===== config.mk =====
export PLATFORM = asap7
export DESIGN_NAME = elevator_dispatch_fsm
export DESIGN_NICKNAME = d
export VERILOG_FILES = /design/src/rtl/elevator_dispatch_fsm.sv
export SDC_FILE = /design/constraint.sdc
export NUM_CORES = 1
export LEC_CHECK = 0
export BUFFER_PORTS_ARGS = -buffer_cell BUFx2_ASAP7_75t_R
export CAP_MARGIN = 5
export CORE_AREA = 2 2 13 13.2
export CORNER = BC
export DETAILED_ROUTE_END_ITERATION = 7
export DIE_AREA = 0 0 15 15.2
export MAX_ROUTING_LAYER = M5
export PLACE_DENSITY = 0.82
export SLEW_MARGIN = 20
export SYNTH_ARGS = -nofsm -noshare
export SYNTH_HDL_FRONTEND = slang
export SYNTH_SLANG_ARGS = --single-unit

===== constraint.sdc =====
# times in ps, capacitances in fF
create_clock -name clk -period 290 [get_ports clk]
set_input_delay 58 -clock clk [delete_from_list [all_inputs] [get_ports clk]]
set_output_delay 58 -clock clk [all_outputs]
set_load 2 [all_outputs]

===== src/rtl/elevator_dispatch_fsm.sv =====
// Single-car SCAN dispatcher: walks 6 floors, dwells at stops, pulses clears for served calls.
// Latency: one registered cycle from request to action; no backpressure, clears are fire-and-forget pulses.
module elevator_dispatch_fsm #(
   parameter int MOVE_CYCLES = 4,
   parameter int DOOR_CYCLES = 6,
   parameter int CNT_W       = 32
) (
   input  logic       clk,
   input  logic       rst,
   input  logic [5:0] car_req,
   input  logic [9:0] hall_req,
   output logic [5:0] car_clr,
   output logic [9:0] hall_clr,
   output logic [2:0] floor,
   output logic       dir_up,
   output logic       moving,
   output logic       door_open
);

   typedef enum logic [1:0] {IDLE, MOVE, DOOR} state_t;

   localparam logic [CNT_W-1:0] MOVE_LAST = CNT_W'(MOVE_CYCLES - 1);
   localparam logic [CNT_W-1:0] DOOR_LAST = CNT_W'(DOOR_CYCLES - 1);

   state_t           state, state_n;
   logic [CNT_W-1:0] timer, timer_n;
   logic [2:0]       floor_n;
   logic             dir_n, arrived, arrived_n;
   logic             moving_n, door_open_n;
   logic [5:0]       car_clr_n, car_clr_d;
   logic [9:0]       hall_clr_n, hall_clr_d;

   logic [5:0]       car_eff, fl_req;
   logic [9:0]       hall_eff;
   logic [3:0]       up_idx, dn_idx;
   logic             up_here, dn_here, dir_call, opp_call;
   logic             above, below, ahead, behind, serve, open_door;

   // Bits pulsed this cycle or last cycle are masked: the latch may lag one cycle behind a clear.
   always_comb begin
      car_eff  = car_req & ~(car_clr | car_clr_d);
      hall_eff = hall_req & ~(hall_clr | hall_clr_d);
      fl_req   = '0;
      above    = 1'b0;
      below    = 1'b0;
      for (int f = 0; f < 6; f++) begin
         fl_req[f] = car_eff[f];
         if (f < 5) fl_req[f] = fl_req[f] | hall_eff[f];
         if (f > 0) fl_req[f] = fl_req[f] | hall_eff[f+4];
         if (3'(f) > floor) above = above | fl_req[f];
         if (3'(f) < floor) below = below | fl_req[f];
      end
      up_idx   = {1'b0, floor};
      dn_idx   = {1'b0, floor} + 4'd4;
      up_here  = (floor != 3'd5) && hall_eff[up_idx];
      dn_here  = (floor != 3'd0) && hall_eff[dn_idx];
      dir_call = dir_up ? up_here : dn_here;
      opp_call = dir_up ? dn_here : up_here;
      ahead    = dir_up ? above : below;
      behind   = dir_up ? below : above;
      // An opposite-direction call here waits for the return sweep while work remains ahead.
      serve    = car_eff[floor] | dir_call | (opp_call & ~ahead);
   end

   always_comb begin
      state_n    = state;
      timer_n    = timer;
      floor_n    = floor;
      dir_n      = dir_up;
      arrived_n  = 1'b0;
      car_clr_n  = '0;
      hall_clr_n = '0;
      open_door  = 1'b0;

      case (state)
         IDLE: begin
            if (serve) begin
               open_door = 1'b1;
            end else if (ahead) begin
               state_n = MOVE;
               timer_n = '0;
            end else if (behind) begin
               state_n = MOVE;
               timer_n = '0;
               dir_n   = ~dir_up;
            end
         end
         MOVE: begin
            if (arrived) begin
               if (serve || !ahead) open_door = 1'b1;
            end else if (timer == MOVE_LAST) begin
               timer_n   = '0;
               arrived_n = 1'b1;
               if (dir_up && floor != 3'd5)       floor_n = floor + 3'd1;
               else if (!dir_up && floor != 3'd0) floor_n = floor - 3'd1;
            end else begin
               timer_n = timer + CNT_W'(1);
            end
         end
         DOOR: begin
            if (timer == DOOR_LAST) begin
               state_n = IDLE;
               timer_n = '0;
            end else begin
               timer_n = timer + CNT_W'(1);
            end
         end
         default: state_n = IDLE;
      endcase

      // Stop at the current floor: clear what is served and turn around if nothing lies ahead.
      if (open_door) begin
         state_n   = DOOR;
         timer_n   = '0;
         car_clr_n = car_eff & (6'b000001 << floor);
         if (up_here && (dir_up || !ahead))  hall_clr_n[up_idx] = 1'b1;
         if (dn_here && (!dir_up || !ahead)) hall_clr_n[dn_idx] = 1'b1;
         if (!ahead) dir_n = ~dir_up;
      end

      moving_n    = (state_n == MOVE);
      door_open_n = (state_n == DOOR);
   end

   always_ff @(posedge clk) begin
      if (rst) begin
         state      <= IDLE;
         timer      <= '0;
         floor      <= 3'd0;
         dir_up     <= 1'b1;
         arrived    <= 1'b0;
         moving     <= 1'b0;
         door_open  <= 1'b0;
         car_clr    <= '0;
         hall_clr   <= '0;
         car_clr_d  <= '0;
         hall_clr_d <= '0;
      end else begin
         state      <= state_n;
         timer      <= timer_n;
         floor      <= floor_n;
         dir_up     <= dir_n;
         arrived    <= arrived_n;
         moving     <= moving_n;
         door_open  <= door_open_n;
         car_clr    <= car_clr_n;
         hall_clr   <= hall_clr_n;
         car_clr_d  <= car_clr;
         hall_clr_d <= hall_clr;
      end
   end

endmodule

==> impl_metrics.prom, run 1 <==
# TYPE chip_impl_metric gauge
chip_impl_info{name="outcome",value="finished clean"} 1
chip_impl_metric{name="postSynthRegisterBits",unit=""} 71
chip_impl_metric{name="clock-skew-final",unit="ps"} 3.37
chip_impl_metric{name="max_freq",unit="MHz"} 3510
chip_impl_metric{name="start_util",unit=""} 0.550
chip_impl_info{name="timing.critical_path.from_type",value="register"} 1
chip_impl_metric{name="grt_max_degree",unit=""} 33
chip_impl_info{name="timing.setup.critical_path_class",value="reg -> reg"} 1
chip_impl_metric{name="global_route_usage_sum",unit=""} 0.0908
chip_impl_info{name="critPathCaptureType",value="register"} 1
chip_impl_metric{name="die_height",unit="µm"} 15.2
chip_impl_metric{name="crit_path_max_fanout",unit=""} 24
chip_impl_metric{name="fp.coreArea",unit="µm²"} 118
chip_impl_info{name="rr_startpoint",value="floor[2]$_SDFFE_PP0P_"} 1
chip_impl_info{name="worstPathCellList",value="BUFx6f, AND4x1, AO211x2, AND3x1, OA211x2, BUFx3, AO211x2, AND4x1, BUFx6f, AND4x1"} 1
chip_impl_info{name="r2r-end",value="timer[2]$_SDFFE_PP0P_"} 1
chip_impl_metric{name="synthesis.nets",unit=""} 520
chip_impl_metric{name="min_period_over_period",unit=""} 0.984
chip_impl_metric{name="clkLatencyLatePin",unit="ps"} 49
chip_impl_info{name="cts_root_buffer",value="BUFx4_ASAP7_75t_R"} 1
chip_impl_metric{name="final-seq-area",unit="µm²"} 20.7
chip_impl_metric{name="grt_overflow_total",unit=""} 0
chip_impl_metric{name="crit_path_max_incr_delay",unit="ps"} 44
chip_impl_metric{name="dr.first_iter.drc_count",unit=""} 146
chip_impl_metric{name="routed_wire_length_per_instance",unit="µm"} 2.08
chip_impl_metric{name="xor_xnor_share_of_the_synthesized_area",unit=""} 0.00742
chip_impl_metric{name="synthesis.yosys.warnings",unit=""} 1
chip_impl_metric{name="clock_path_buffers",unit=""} 2
chip_impl_info{name="critical_path.slowest_cell",value="DFFHQNx1_ASAP7_75t_R"} 1
chip_impl_metric{name="number_of_global_route_vias_before_repair",unit=""} 4652
chip_impl_metric{name="power_density",unit="nW/µm²"} 13100
chip_impl_metric{name="yosysTopAreaCellShare",unit=""} 0.319
chip_impl_info{name="synth_top_cell_by_area",value="DFFHQNx1_ASAP7_75t_R"} 1
chip_impl_metric{name="yosys.area_share.adder",unit=""} 0
chip_impl_info{name="holdCritPathClass",value="in -> reg"} 1
chip_impl_info{name="synth_comb_area_leader",value="simple AND/OR/NAND/NOR gates"} 1
chip_impl_metric{name="fin_total_pwr",unit="W"} 0.000979
chip_impl_metric{name="cts.htree.levels",unit=""} 3
chip_impl_metric{name="design_area",unit="µm²"} 74.8
chip_impl_metric{name="worst_slew_margin_rel",unit=""} 0.816
chip_impl_metric{name="drt.antenna.violating_nets",unit=""} 0
chip_impl_metric{name="whs_path_depth",unit=""} 2
chip_impl_metric{name="drc_violations_left",unit=""} 0
chip_impl_info{name="synth-main-ff-cell",value="DFFHQNx1_ASAP7_75t_R"} 1
chip_impl_info{name="cpMostUsedCell",value="AND4x1_ASAP7_75t_R"} 1
chip_impl_metric{name="layout-drive-gt1-share",unit=""} 0.332
chip_impl_metric{name="firstDrtPassIters",unit=""} 4
chip_impl_metric{name="maxCapViolations",unit=""} 0
chip_impl_metric{name="clk_transition_reported_paths",unit="ps"} 19
chip_impl_info{name="post_synth_main_area_contributors",value="DFFHQNx1_ASAP7_75t_R, AO31x2_ASAP7_75t_R, AND4x1_ASAP7_75t_R, INVx1_ASAP7_75t_R, AND3x1_ASAP7_75t_R"} 1
chip_impl_metric{name="synth_compound_gate_area_share",unit=""} 0.253
chip_impl_metric{name="setup_viol",unit=""} 0
chip_impl_metric{name="critPathRequiredTime",unit="ps"} 329
chip_impl_info{name="rsz0062_at_grt",value="true"} 1
chip_impl_metric{name="synth_simple_gate_area_share",unit=""} 0.323
chip_impl_metric{name="placement_row_count",unit=""} 40
chip_impl_info{name="hold_end",value="car_clr[0]$_SDFF_PP0_"} 1
chip_impl_metric{name="cts_hold_buf",unit=""} 0
chip_impl_metric{name="dpl-instance-area",unit="µm²"} 71.5
chip_impl_metric{name="syn_to_final_growth",unit="%"} 15.5
chip_impl_metric{name="route.vias.total",unit=""} 5061
chip_impl_metric{name="wl",unit="µm"} 1350
chip_impl_metric{name="yosys.cell_types.count",unit=""} 36
chip_impl_metric{name="port_buffers",unit=""} 39
chip_impl_metric{name="antenna_cells",unit=""} 0
chip_impl_metric{name="num_io_pins",unit=""} 40
chip_impl_info{name="layout.cells.most_common",value="INVx1_ASAP7_75t_R"} 1
chip_impl_metric{name="fin_nets",unit=""} 583
chip_impl_metric{name="width_of_the_die",unit="µm"} 15
chip_impl_metric{name="post_drt_via_cell_ratio",unit=""} 7.79
chip_impl_metric{name="timing_hold_violations_final",unit=""} 0
chip_impl_metric{name="netlist_area",unit="µm²"} 64.8
chip_impl_metric{name="synth_async_sr_flop_share",unit=""} 0
chip_impl_metric{name="r2r_cells",unit=""} 10
chip_impl_metric{name="routability_congestion_estimate",unit=""} 0.604
chip_impl_metric{name="ys_seq_area_frac",unit=""} 0.319
chip_impl_metric{name="fill_cell_total_of_the_finished_layout",unit=""} 550
chip_impl_metric{name="cp.arrival",unit="ps"} 324
chip_impl_metric{name="max-vdd-ir-drop",unit="mV"} 10.8
chip_impl_info{name="tritoncts",value="done"} 1
chip_impl_metric{name="clkSinkCount",unit=""} 71
chip_impl_metric{name="period_needed",unit="ps"} 285
chip_impl_metric{name="drv_slew",unit=""} 0
chip_impl_metric{name="numCtsBuffers",unit=""} 9
chip_impl_metric{name="place_hpwl",unit="µm"} 1010
chip_impl_metric{name="static-leakage-power",unit="nW"} 48.9
chip_impl_metric{name="synthesis.instances",unit=""} 502
chip_impl_metric{name="setup.reg_to_reg.worst_slack",unit="ps"} 5
chip_impl_metric{name="timing_worst_slew_pin_value",unit="ps"} 58.9
chip_impl_info{name="holdCritStartpoint",value="car_req[0]"} 1
chip_impl_metric{name="die-area",unit="µm²"} 228
chip_impl_metric{name="syn_area_per_cell",unit="µm²"} 0.129
chip_impl_info{name="most-common-layout-cells",value="INVx1_ASAP7_75t_R, DFFHQNx1_ASAP7_75t_R, AND4x1_ASAP7_75t_R"} 1
chip_impl_metric{name="area_of_the_multi_input_gates",unit="µm²"} 37.8
chip_impl_metric{name="wire_length_of_the_first_global_routing_pass",unit="µm"} 2130
-- worst max-delay path, delay by kind of cell, from the launching register on --
| family | cells | cell delay [ps] |
|---|---|---|
| AOI/OAI and AO/OA | 3 | 64 |
| DFF | 1 | 44 |
| buffers and inverters | 3 | 59 |
| and+or+nand+nor | 4 | 99 |
-- metal layers --
| layer | vias to the layer above | track usage | routed length (µm) |
|---|---|---|---|
| M3 | 326 | 0.146 | 690 |
| M2 | 2712 | 0.142 | 481 |
| M1 | 1986 | - | - |
| M5 | 0 | 0.0227 | 40 |
| M6 | 0 | - | 0 |
| M7 | - | - | 0 |
| M4 | 37 | 0.0279 | 141 |
-- metrics by stage --
stage / hold slack [ps] / setup TNS (ps) / worst slack [ps] / util / std cells
after CTS: 24.8 / 0 / 6.74 / 0.630 / 643
final: 26.2 / 0 / 4.73 / 0.635 / 650
after floorplan: 38.1 / -1.27 / -0.674 / - / 502
after global routing: 23.0 / -0.489 / -0.430 / 0.635 / 650
after global placement: 40.1 / -7.54 / -2.71 / 0.607 / 627
after detailed placement: 39.9 / -52.9 / -6.21 / 0.607 / 627
-- cells in the mapped netlist (all sizes together), types with 6 or more instances --
master,instances
OR4,27
NAND2,7
BUF,38
AND2,10
OR3,25
NOR2,32
INV,74
AND3,34
AO31,28
OR2,8
AO33,6
AND5,7
OA21,10
AND4,56
DFFHQN,71
AO21,9
AOI21,6
OR5,10
AOI211,10
-- worst max-delay path by stage --
stage | cells after the start | endpoint | slack [ps] | startpoint
2_1_floorplan | 9 | hall_clr[5]$_SDFF_PP0_ | -0.7 | hall_req[7]
3_3_place_gp | 9 | timer[8]$_SDFFE_PP0P_ | -3 | hall_req[2]
3_5_place_dp | 9 | timer[8]$_SDFFE_PP0P_ | -6 | hall_req[2]
4_1_cts | 9 | timer[8]$_SDFFE_PP0P_ | 7 | floor[1]$_SDFFE_PP0P_
5_1_grt | 10 | timer[0]$_SDFFE_PP0P_ | -0.4 | floor[2]$_SDFFE_PP0P_
6_report | 10 | timer[2]$_SDFFE_PP0P_ | 5 | floor[2]$_SDFFE_PP0P_
-- final cells by class --
cell class,instances,area share
inverters,74,0.0442
clock buffers,13,0.0329
clock inverters,3,0.00351
repair buffers,90,0.106
well taps,80,0.0312
flip-flops and latches,71,0.277
multi-input cells,319,0.505
-- kinds of logic (layout without fill, tap and decap cells) --
| family | after synthesis | after routing |
|---|---|---|
| AO/OA/AOI/OAI | 98 | 98 |
| XOR/XNOR | 3 | 3 |
| buffers and inverters | 112 | 180 |
| flip-flops | 71 | 71 |
| AND/OR/NAND/NOR | 218 | 218 |
-- power breakdown --
part / total [W] / switching (W) / internal (W)
sequential: 0.000382 / 0.00000728 / 0.000375
combinational: 0.000203 / 0.000125 / 0.0000783
clock: 0.000393 / 0.000152 / 0.000241
total: 0.000979 / 0.000284 / 0.000694
-- sequential cells by signal, summed over array words and instances (netlist names) --
| register | count |
|---|---|
| timer | 32 |
| hall_clr | 10 |
| hall_clr_d | 10 |
| car_clr | 6 |
| car_clr_d | 6 |
| floor | 3 |
| arrived | 1 |
| dir_up | 1 |
| door_open | 1 |
| moving | 1 |
-- what timing repair did --
| item | CTS | global route |
|---|---|---|
| endpoints found under the setup margin | 0 | 20 |
| setup buffers | 0 | 6 |
| resized for setup | 0 | 1 |
Note: power is estimated with default switching activity, not from simulation.
==> run 2, diff against run 1 <==
--- a/config.mk
+++ b/config.mk
@@ -5,12 +5,13 @@
 export SDC_FILE = /design/constraint.sdc
 export NUM_CORES = 1
 export LEC_CHECK = 0
+export ABC_AREA = 1
 export BUFFER_PORTS_ARGS = -buffer_cell BUFx2_ASAP7_75t_R
 export CAP_MARGIN = 5
-export CORE_AREA = 2 2 13 13.2
+export CORE_AREA = 2 2 13.5 13.7
 export CORNER = BC
 export DETAILED_ROUTE_END_ITERATION = 7
-export DIE_AREA = 0 0 15 15.2
+export DIE_AREA = 0 0 15.5 15.7
 export MAX_ROUTING_LAYER = M5
 export PLACE_DENSITY = 0.82
 export SLEW_MARGIN = 20
==> run 2 against run 1 <==
Effect of this change: final cell count rose by 14%; combinational power up 98%; sequential share of layout area decreased by 1.2 points; synthesized cell count up 19%; flip-flop and latch count unchanged; final area is 4.5% higher; hold slack improved by 14 ps; global-route usage down 0.30 points; critical path type unchanged.
==> impl_metrics.prom, run 2 <==
# TYPE chip_impl_metric gauge
chip_impl_info{name="outcome",value="finished clean"} 1
chip_impl_metric{name="synth_simple_gate_area_share",unit=""} 0.404
chip_impl_metric{name="clkLatencyLatePin",unit="ps"} 48
chip_impl_info{name="timing.setup.critical_path_class",value="reg -> reg"} 1
chip_impl_metric{name="grt_max_degree",unit=""} 26
chip_impl_metric{name="final_cells",unit=""} 740
chip_impl_info{name="cts_root_buffer",value="BUFx4_ASAP7_75t_R"} 1
chip_impl_metric{name="synth_async_sr_flop_share",unit=""} 0
chip_impl_info{name="critical_path.slowest_cell",value="DFFHQNx1_ASAP7_75t_R"} 1
chip_impl_metric{name="route.vias.total",unit=""} 4810
chip_impl_metric{name="yosysTopAreaCellShare",unit=""} 0.290
chip_impl_metric{name="clkSinkCount",unit=""} 71
chip_impl_metric{name="timing_worst_slew_pin_value",unit="ps"} 88.7
chip_impl_metric{name="timing_hold_violations_final",unit=""} 0
chip_impl_metric{name="fill_cell_total_of_the_finished_layout",unit=""} 677
chip_impl_metric{name="clock_path_buffers",unit=""} 2
chip_impl_metric{name="dr.first_iter.drc_count",unit=""} 89
chip_impl_metric{name="maxCapViolations",unit=""} 0
chip_impl_metric{name="drt.antenna.violating_nets",unit=""} 0
chip_impl_metric{name="antenna_cells",unit=""} 0
chip_impl_metric{name="drv_slew",unit=""} 0
chip_impl_metric{name="flip_flop_count_of_the_largest_register_all_copies_and_words_added",unit=""} 32
chip_impl_metric{name="cts.htree.levels",unit=""} 3
chip_impl_info{name="regMostFlops",value="timer"} 1
chip_impl_info{name="worstPathCellList",value="BUFx6f, AND2x4, INVx4, OA21x2, NAND2x1, OAI21x1, NAND2x2, AND3x1, AOI21x1, AOI21x1, NAND2x2, BUFx6f, AOI21x1"} 1
chip_impl_metric{name="die-area",unit="µm²"} 243
chip_impl_metric{name="routed_wire_length_per_instance",unit="µm"} 1.75
chip_impl_metric{name="clk_transition_reported_paths",unit="ps"} 17
chip_impl_info{name="synthMostInstantiatedCell",value="NAND2x1_ASAP7_75t_R"} 1
chip_impl_info{name="netlist_top_cells_count",value="NAND2x1_ASAP7_75t_R, INVx1_ASAP7_75t_R, NOR2x1_ASAP7_75t_R, DFFHQNx1_ASAP7_75t_R, AOI21x1_ASAP7_75t_R"} 1
chip_impl_metric{name="ys_seq_area_frac",unit=""} 0.290
chip_impl_info{name="holdCritPathClass",value="reg -> reg"} 1
chip_impl_metric{name="start_util",unit=""} 0.550
chip_impl_metric{name="min_period_over_period",unit=""} 0.988
chip_impl_metric{name="synthesis.yosys.warnings",unit=""} 1
chip_impl_metric{name="fin_total_pwr",unit="W"} 0.00105
chip_impl_metric{name="firstDrtPassIters",unit=""} 4
chip_impl_metric{name="post_cts.repair.setup_buffers",unit=""} 0
chip_impl_metric{name="post_drt_via_cell_ratio",unit=""} 6.50
chip_impl_metric{name="number_of_global_route_vias_before_repair",unit=""} 4643
chip_impl_metric{name="max-vdd-ir-drop",unit="mV"} 5.04
chip_impl_metric{name="placement_row_count",unit=""} 42
chip_impl_metric{name="fin_tns_setup",unit="ps"} 0
chip_impl_metric{name="routability_congestion_estimate",unit=""} 0.600
chip_impl_metric{name="m4_length",unit="µm"} 77
chip_impl_metric{name="wire_length_of_the_first_global_routing_pass",unit="µm"} 2170
chip_impl_info{name="layout.cells.most_common",value="NAND2x1_ASAP7_75t_R"} 1
chip_impl_metric{name="max_freq",unit="MHz"} 3490
chip_impl_metric{name="postSynthRegisterBits",unit=""} 71
chip_impl_metric{name="xor_xnor_share_of_the_synthesized_area",unit=""} 0.0449
chip_impl_info{name="worst_setup_sp",value="floor[1]$_SDFFE_PP0P_"} 1
chip_impl_metric{name="place_hpwl",unit="µm"} 1010
chip_impl_metric{name="final-seq-area",unit="µm²"} 20.7
chip_impl_info{name="biggest_regs",value="timer x32, hall_clr x10, hall_clr_d x10"} 1
chip_impl_info{name="synth-main-ff-cell",value="DFFHQNx1_ASAP7_75t_R"} 1
chip_impl_metric{name="drc_violations_left",unit=""} 0
chip_impl_info{name="tritoncts",value="done"} 1
chip_impl_info{name="holdCritStartpoint",value="car_clr[5]$_SDFF_PP0_"} 1
chip_impl_metric{name="wl_m2",unit="µm"} 527
chip_impl_metric{name="port_buffers",unit=""} 39
chip_impl_metric{name="netlist_area",unit="µm²"} 71.4
chip_impl_info{name="rr_startpoint",value="floor[1]$_SDFFE_PP0P_"} 1
chip_impl_metric{name="synthesis.instances",unit=""} 599
chip_impl_metric{name="width_of_the_die",unit="µm"} 15.5
chip_impl_metric{name="grt_overflow_total",unit=""} 0
chip_impl_info{name="cpMostUsedCell",value="AOI21x1_ASAP7_75t_R"} 1
chip_impl_metric{name="wl_m3",unit="µm"} 649
chip_impl_metric{name="crit_path_max_incr_delay",unit="ps"} 40
chip_impl_info{name="rsz0062_at_grt",value="false"} 1
chip_impl_metric{name="fp.coreArea",unit="µm²"} 130
chip_impl_metric{name="fin_hold_ws",unit="ps"} 40.1
chip_impl_info{name="most-common-layout-cells",value="NAND2x1_ASAP7_75t_R, INVx1_ASAP7_75t_R, NOR2x1_ASAP7_75t_R"} 1
chip_impl_info{name="path_delay_family",value="simple AND/OR/NAND/NOR gates"} 1
chip_impl_metric{name="syn_to_final_growth",unit="%"} 9.47
chip_impl_metric{name="yosys.cell_types.count",unit=""} 32
chip_impl_metric{name="numCtsBuffers",unit=""} 9
chip_impl_metric{name="clock-skew-final",unit="ps"} 3.47
chip_impl_info{name="synth_top_cell_by_area",value="DFFHQNx1_ASAP7_75t_R"} 1
chip_impl_info{name="critPathCaptureType",value="register"} 1
chip_impl_metric{name="yosys.area_share.adder",unit=""} 0
chip_impl_metric{name="synth_compound_gate_area_share",unit=""} 0.170
chip_impl_metric{name="static-leakage-power",unit="nW"} 50.1
chip_impl_metric{name="power_density",unit="nW/µm²"} 13400
chip_impl_metric{name="cp.arrival",unit="ps"} 322
chip_impl_metric{name="area_of_the_multi_input_gates",unit="µm²"} 44.2
chip_impl_metric{name="synthesis.nets",unit=""} 617
chip_impl_metric{name="worst_slew_margin_rel",unit=""} 0.723
chip_impl_metric{name="critPathRequiredTime",unit="ps"} 325
chip_impl_metric{name="setup_viol",unit=""} 0
chip_impl_metric{name="wl",unit="µm"} 1300
chip_impl_metric{name="num_io_pins",unit=""} 40
chip_impl_metric{name="crit_path_max_fanout",unit=""} 25
chip_impl_metric{name="global_route_usage_sum",unit=""} 0.0877
chip_impl_metric{name="fin_nets",unit=""} 669
chip_impl_info{name="synth_comb_area_leader",value="simple AND/OR/NAND/NOR gates"} 1
chip_impl_metric{name="period_needed",unit="ps"} 286
chip_impl_metric{name="die_height",unit="µm"} 15.7
chip_impl_metric{name="dp.cells",unit=""} 724
chip_impl_metric{name="cp_num_buf_inv",unit=""} 3
chip_impl_metric{name="layout-drive-gt1-share",unit=""} 0.233
chip_impl_info{name="timing.critical_path.from_type",value="register"} 1
chip_impl_metric{name="syn_area_per_cell",unit="µm²"} 0.119
chip_impl_info{name="post_synth_main_area_contributors",value="DFFHQNx1_ASAP7_75t_R, NAND2x1_ASAP7_75t_R, AOI21x1_ASAP7_75t_R, NOR2x1_ASAP7_75t_R, NAND3x1_ASAP7_75t_R"} 1
run 2: changes by cell type after synthesis, moves of 25 or more:
cell                 previous run  this run
AND4x1_ASAP7_75t_R             56         8
NOR2x1_ASAP7_75t_R             32        76
NAND2x1_ASAP7_75t_R             7       108
OR3x1_ASAP7_75t_R              25         0
AOI21x1_ASAP7_75t_R             6        58
OR4x1_ASAP7_75t_R              27         2
AO31x2_ASAP7_75t_R             28         0
run 2: final timing paths:
| check | end | cells past startpoint | slack [ps] |
|---|---|---|---|
| setup reg to reg | timer[15]$_SDFFE_PP0P_ | 13 | 4 |
| hold / removal | car_clr_d[5]$_SDFF_PP0_ | 1 | 40 |
| hold reg to reg | car_clr_d[5]$_SDFF_PP0_ | 1 | 40 |
| setup / recovery | timer[15]$_SDFFE_PP0P_ | 13 | 4 |
run 2: report_power, final:
part / internal [W] / switching, W / total, W
Combinational: 0.000114 / 0.000286 / 0.000401
Clock: 0.000126 / 0.000132 / 0.000258
Sequential: 0.000384 / 0.00000924 / 0.000393
Total: 0.000624 / 0.000428 / 0.00105
run 2: metrics by stage:
stage          setup WS (ps)  cell area, µm²   util
6_report                3.55            78.2  0.602
3_5_place_dp            6.85            76.5  0.589
5_1_grt               0.0581            78.2  0.602
3_3_place_gp            10.4            76.5  0.589
2_1_floorplan           22.3            71.4      -
4_1_cts                 12.4            78.2  0.602
run 2: cells by family after synthesis:
logic type                count (synthesis)
buffers and inverters                   109
xor gates and xnor gates                 20
AOI/OAI and AO/OA                       104
and+or+nand+nor                         295
DFF                                      71
run 2: final cells by class:
cell class,instances,share of cell area
Inverter,90,0.0528
Sequential cell,71,0.265
Clock inverter,2,0.00186
Tap cell,84,0.0313
Timing Repair Buffer,60,0.0643
Multi-Input combinational cell,419,0.565
Clock buffer,14,0.0196
run 2: layer usage:
| metal | track usage | vias up | part of all wire |
|---|---|---|---|
| M4 | 0.0192 | 33 | 0.059 |
| M5 | 0.0206 | 0 | 0.032 |
| M2 | 0.149 | 2611 | 0.41 |
| M1 | - | 1995 | - |
| M3 | 0.137 | 171 | 0.50 |
| M7 | - | - | 0 |
| M6 | - | 0 | 0 |
run 2: repair_timing:
action,4_1_cts,5_1_grt
hold buffers,0,0
endpoints found under the setup margin,0,4
gates resized for setup,0,1
==> run 3, diff against run 2 <==
--- a/config.mk
+++ b/config.mk
@@ -8,12 +8,13 @@
 export ABC_AREA = 1
 export BUFFER_PORTS_ARGS = -buffer_cell BUFx2_ASAP7_75t_R
 export CAP_MARGIN = 5
-export CORE_AREA = 2 2 13.5 13.7
+export CORE_AREA = 2 2 13.4 13.6
 export CORNER = BC
+export CTS_BUF_LIST = BUFx4_ASAP7_75t_R
 export DETAILED_ROUTE_END_ITERATION = 7
-export DIE_AREA = 0 0 15.5 15.7
+export DIE_AREA = 0 0 15.4 15.6
 export MAX_ROUTING_LAYER = M5
-export PLACE_DENSITY = 0.82
+export PLACE_DENSITY = 0.83
 export SLEW_MARGIN = 20
 export SYNTH_ARGS = -nofsm -noshare
 export SYNTH_HDL_FRONTEND = slang
==> run 3 against run 2 <==
Effect of this change: core utilization grew 0.21 points; critical path depth is the same; die area shrank 1.3%; total power shrank 3.9%; routed wire length shrank 3.2%; flip-flop and latch count is the same; clock-buffer cell count shrank 5; non-clock buffer count shrank 3; final cell count shrank 0.41%; highest routed layer unchanged.
==> impl_metrics.prom, run 3 (synthesis results as in run 2) <==
# TYPE chip_impl_metric gauge
chip_impl_info{name="cts_root_buffer",value="BUFx4_ASAP7_75t_R"} 1
chip_impl_metric{name="fill_cell_total_of_the_finished_layout",unit=""} 669
chip_impl_metric{name="cp.arrival",unit="ps"} 315
chip_impl_metric{name="routed_wire_length_per_instance",unit="µm"} 1.70
chip_impl_metric{name="number_of_global_route_vias_before_repair",unit=""} 4664
chip_impl_info{name="holdCritPathClass",value="reg -> reg"} 1
chip_impl_metric{name="fin_nets",unit=""} 666
chip_impl_metric{name="start_util",unit=""} 0.556
chip_impl_metric{name="dr.first_iter.drc_count",unit=""} 132
chip_impl_metric{name="wl",unit="µm"} 1260
chip_impl_metric{name="drc_violations_left",unit=""} 0
chip_impl_metric{name="max_freq",unit="MHz"} 3620
chip_impl_metric{name="m4_length",unit="µm"} 64
chip_impl_info{name="timing.setup.critical_path_class",value="reg -> reg"} 1
chip_impl_metric{name="power_density",unit="nW/µm²"} 13000
chip_impl_metric{name="grt_max_degree",unit=""} 33
chip_impl_metric{name="place_hpwl",unit="µm"} 964
chip_impl_metric{name="timing_worst_slew_pin_value",unit="ps"} 91.1
chip_impl_info{name="most-common-layout-cells",value="NAND2x1_ASAP7_75t_R, INVx1_ASAP7_75t_R, NOR2x1_ASAP7_75t_R"} 1
chip_impl_info{name="outcome",value="finished clean"} 1
chip_impl_metric{name="global_route_usage_sum",unit=""} 0.0867
chip_impl_metric{name="clkSinkCount",unit=""} 71
chip_impl_info{name="tritoncts",value="done"} 1
chip_impl_metric{name="switching_share",unit=""} 0.430
chip_impl_metric{name="grt_overflow_total",unit=""} 0
chip_impl_metric{name="num_io_pins",unit=""} 40
chip_impl_metric{name="die_height",unit="µm"} 15.6
chip_impl_info{name="rsz0062_at_grt",value="false"} 1
chip_impl_metric{name="crit_path_max_fanout",unit=""} 19
chip_impl_metric{name="period_needed",unit="ps"} 277
chip_impl_metric{name="fin_total_pwr",unit="W"} 0.00101
chip_impl_metric{name="power.internal",unit="W"} 0.000576
chip_impl_info{name="biggest_regs",value="timer x32, hall_clr x10, hall_clr_d x10"} 1
chip_impl_metric{name="worst_slew_margin_rel",unit=""} 0.715
chip_impl_metric{name="drt.antenna.violating_nets",unit=""} 0
chip_impl_info{name="holdCritStartpoint",value="car_clr[5]$_SDFF_PP0_"} 1
chip_impl_metric{name="min_period_over_period",unit=""} 0.954
chip_impl_metric{name="area_of_the_multi_input_gates",unit="µm²"} 44.2
chip_impl_metric{name="wire_length_of_the_first_global_routing_pass",unit="µm"} 2150
chip_impl_metric{name="clk_transition_reported_paths",unit="ps"} 18
chip_impl_metric{name="clock_path_buffers",unit=""} 2
chip_impl_metric{name="fin_tns_setup",unit="ps"} 0
chip_impl_metric{name="placement_row_count",unit=""} 42
chip_impl_metric{name="max-vdd-ir-drop",unit="mV"} 4.21
chip_impl_metric{name="fp.coreArea",unit="µm²"} 129
chip_impl_metric{name="layout-drive-gt1-share",unit=""} 0.230
chip_impl_metric{name="setup.reg_to_reg.worst_slack",unit="ps"} 13
chip_impl_metric{name="routability_congestion_estimate",unit=""} 0.647
chip_impl_metric{name="power_frac_clock",unit=""} 0.225
chip_impl_metric{name="post_drt_via_cell_ratio",unit=""} 6.45
chip_impl_metric{name="clkLatencyLatePin",unit="ps"} 49
chip_impl_metric{name="sequential_group_share_of_total_power",unit=""} 0.388
chip_impl_info{name="regMostFlops",value="timer"} 1
chip_impl_metric{name="port_buffers",unit=""} 39
chip_impl_metric{name="cts_hold_buf",unit=""} 0
chip_impl_metric{name="numCtsBuffers",unit=""} 9
chip_impl_metric{name="setup_viol",unit=""} 0
chip_impl_info{name="critPathCaptureType",value="register"} 1
chip_impl_metric{name="timing_hold_violations_final",unit=""} 0
chip_impl_metric{name="route.vias.total",unit=""} 4753
chip_impl_metric{name="cts.htree.levels",unit=""} 3
chip_impl_info{name="worst_setup_sp",value="floor[1]$_SDFFE_PP0P_"} 1
chip_impl_metric{name="combPwrFrac",unit=""} 0.387
chip_impl_metric{name="switching_power",unit="W"} 0.000435
chip_impl_info{name="timing.critical_path.from_type",value="register"} 1
chip_impl_metric{name="wl_m2",unit="µm"} 506
chip_impl_metric{name="critPathRequiredTime",unit="ps"} 328
chip_impl_metric{name="width_of_the_die",unit="µm"} 15.4
chip_impl_metric{name="drv_slew",unit=""} 0
chip_impl_metric{name="flip_flop_count_of_the_largest_register_all_copies_and_words_added",unit=""} 32
chip_impl_metric{name="firstDrtPassIters",unit=""} 4
chip_impl_metric{name="wl_m3",unit="µm"} 641
chip_impl_metric{name="syn_to_final_growth",unit="%"} 8.82
chip_impl_metric{name="maxCapViolations",unit=""} 0
chip_impl_metric{name="final-seq-area",unit="µm²"} 20.7
chip_impl_metric{name="static-leakage-power",unit="nW"} 49.7
chip_impl_info{name="layout.cells.most_common",value="NAND2x1_ASAP7_75t_R"} 1
chip_impl_metric{name="clock-skew-final",unit="ps"} 3.69
chip_impl_metric{name="die-area",unit="µm²"} 240
chip_impl_info{name="rr_startpoint",value="floor[1]$_SDFFE_PP0P_"} 1
chip_impl_metric{name="antenna_cells",unit=""} 0
## run 3: repair_timing
item,in CTS,in global routing
setup buffers,0,0
resized for setup,0,1
endpoints found under the hold margin,0,0
endpoints found under the setup margin,0,4
## run 3: through the flow
stage	hold slack, ps	std cells	setup WS [ps]	instance area, µm²	utilization
floorplan	38.1	599	22.3	71.4	-
global placement	39.2	721	12.5	76.3	0.593
detailed placement	39.8	721	10.3	76.3	0.593
CTS	39.7	737	12.9	77.7	0.604
global route	39.9	737	1.22	77.7	0.605
finish	39.7	737	13.4	77.7	0.605
## run 3: path summary, 6_finish.rpt
| kind | cells after the start | endpoint |
|---|---|---|
| hold / removal | 1 | car_clr_d[5]$_SDFF_PP0_ |
| setup reg to reg | 13 | timer[13]$_SDFFE_PP0P_ |
| hold reg to reg | 1 | car_clr_d[5]$_SDFF_PP0_ |
| setup / recovery | 13 | timer[13]$_SDFFE_PP0P_ |
## run 3: power by group through the flow
stage	Combinational [W]	Sequential, W	Clock [W]
after floorplan	0.000353	0.000405	0
after global placement	0.000391	0.000406	0
after detailed placement	0.000393	0.000407	0
after CTS	0.000394	0.000392	0.000230
after global routing	0.000409	0.000392	0.000241
final	0.000391	0.000392	0.000227
## run 3: area by class of cell
type	count	area share
Multi-Input combinational cell	419	0.569
Clock inverter	7	0.00638
Tap cell	84	0.0315
Timing Repair Buffer	57	0.0621
Clock buffer	9	0.0118
Sequential cell	71	0.267
Inverter	90	0.0531
## run 3: critical path, stage by stage (launching register included)
cell,delay [ps]
DFFHQNx2_ASAP7_75t_R,55
BUFx3_ASAP7_75t_R,23
NOR2x2_ASAP7_75t_R,15
AOI22x1_ASAP7_75t_R,14
NAND2x1_ASAP7_75t_R,16
OAI21x1_ASAP7_75t_R,16
NAND2x2_ASAP7_75t_R,18
NOR2x2_ASAP7_75t_R,11
NOR2x2_ASAP7_75t_R,10
AOI21x1_ASAP7_75t_R,15
AOI21x1_ASAP7_75t_R,19
NAND2x2_ASAP7_75t_R,11
BUFx6f_ASAP7_75t_R,23
AOI21x1_ASAP7_75t_R,13
## run 3: metal layers
metal,track usage,vias to the layer above,part of all wire
M1,-,1988,-
M2,0.142,2562,0.40
M3,0.141,169,0.51
M4,0.0157,34,0.051
M5,0.0220,0,0.033
M6,-,0,0
M7,-,-,0
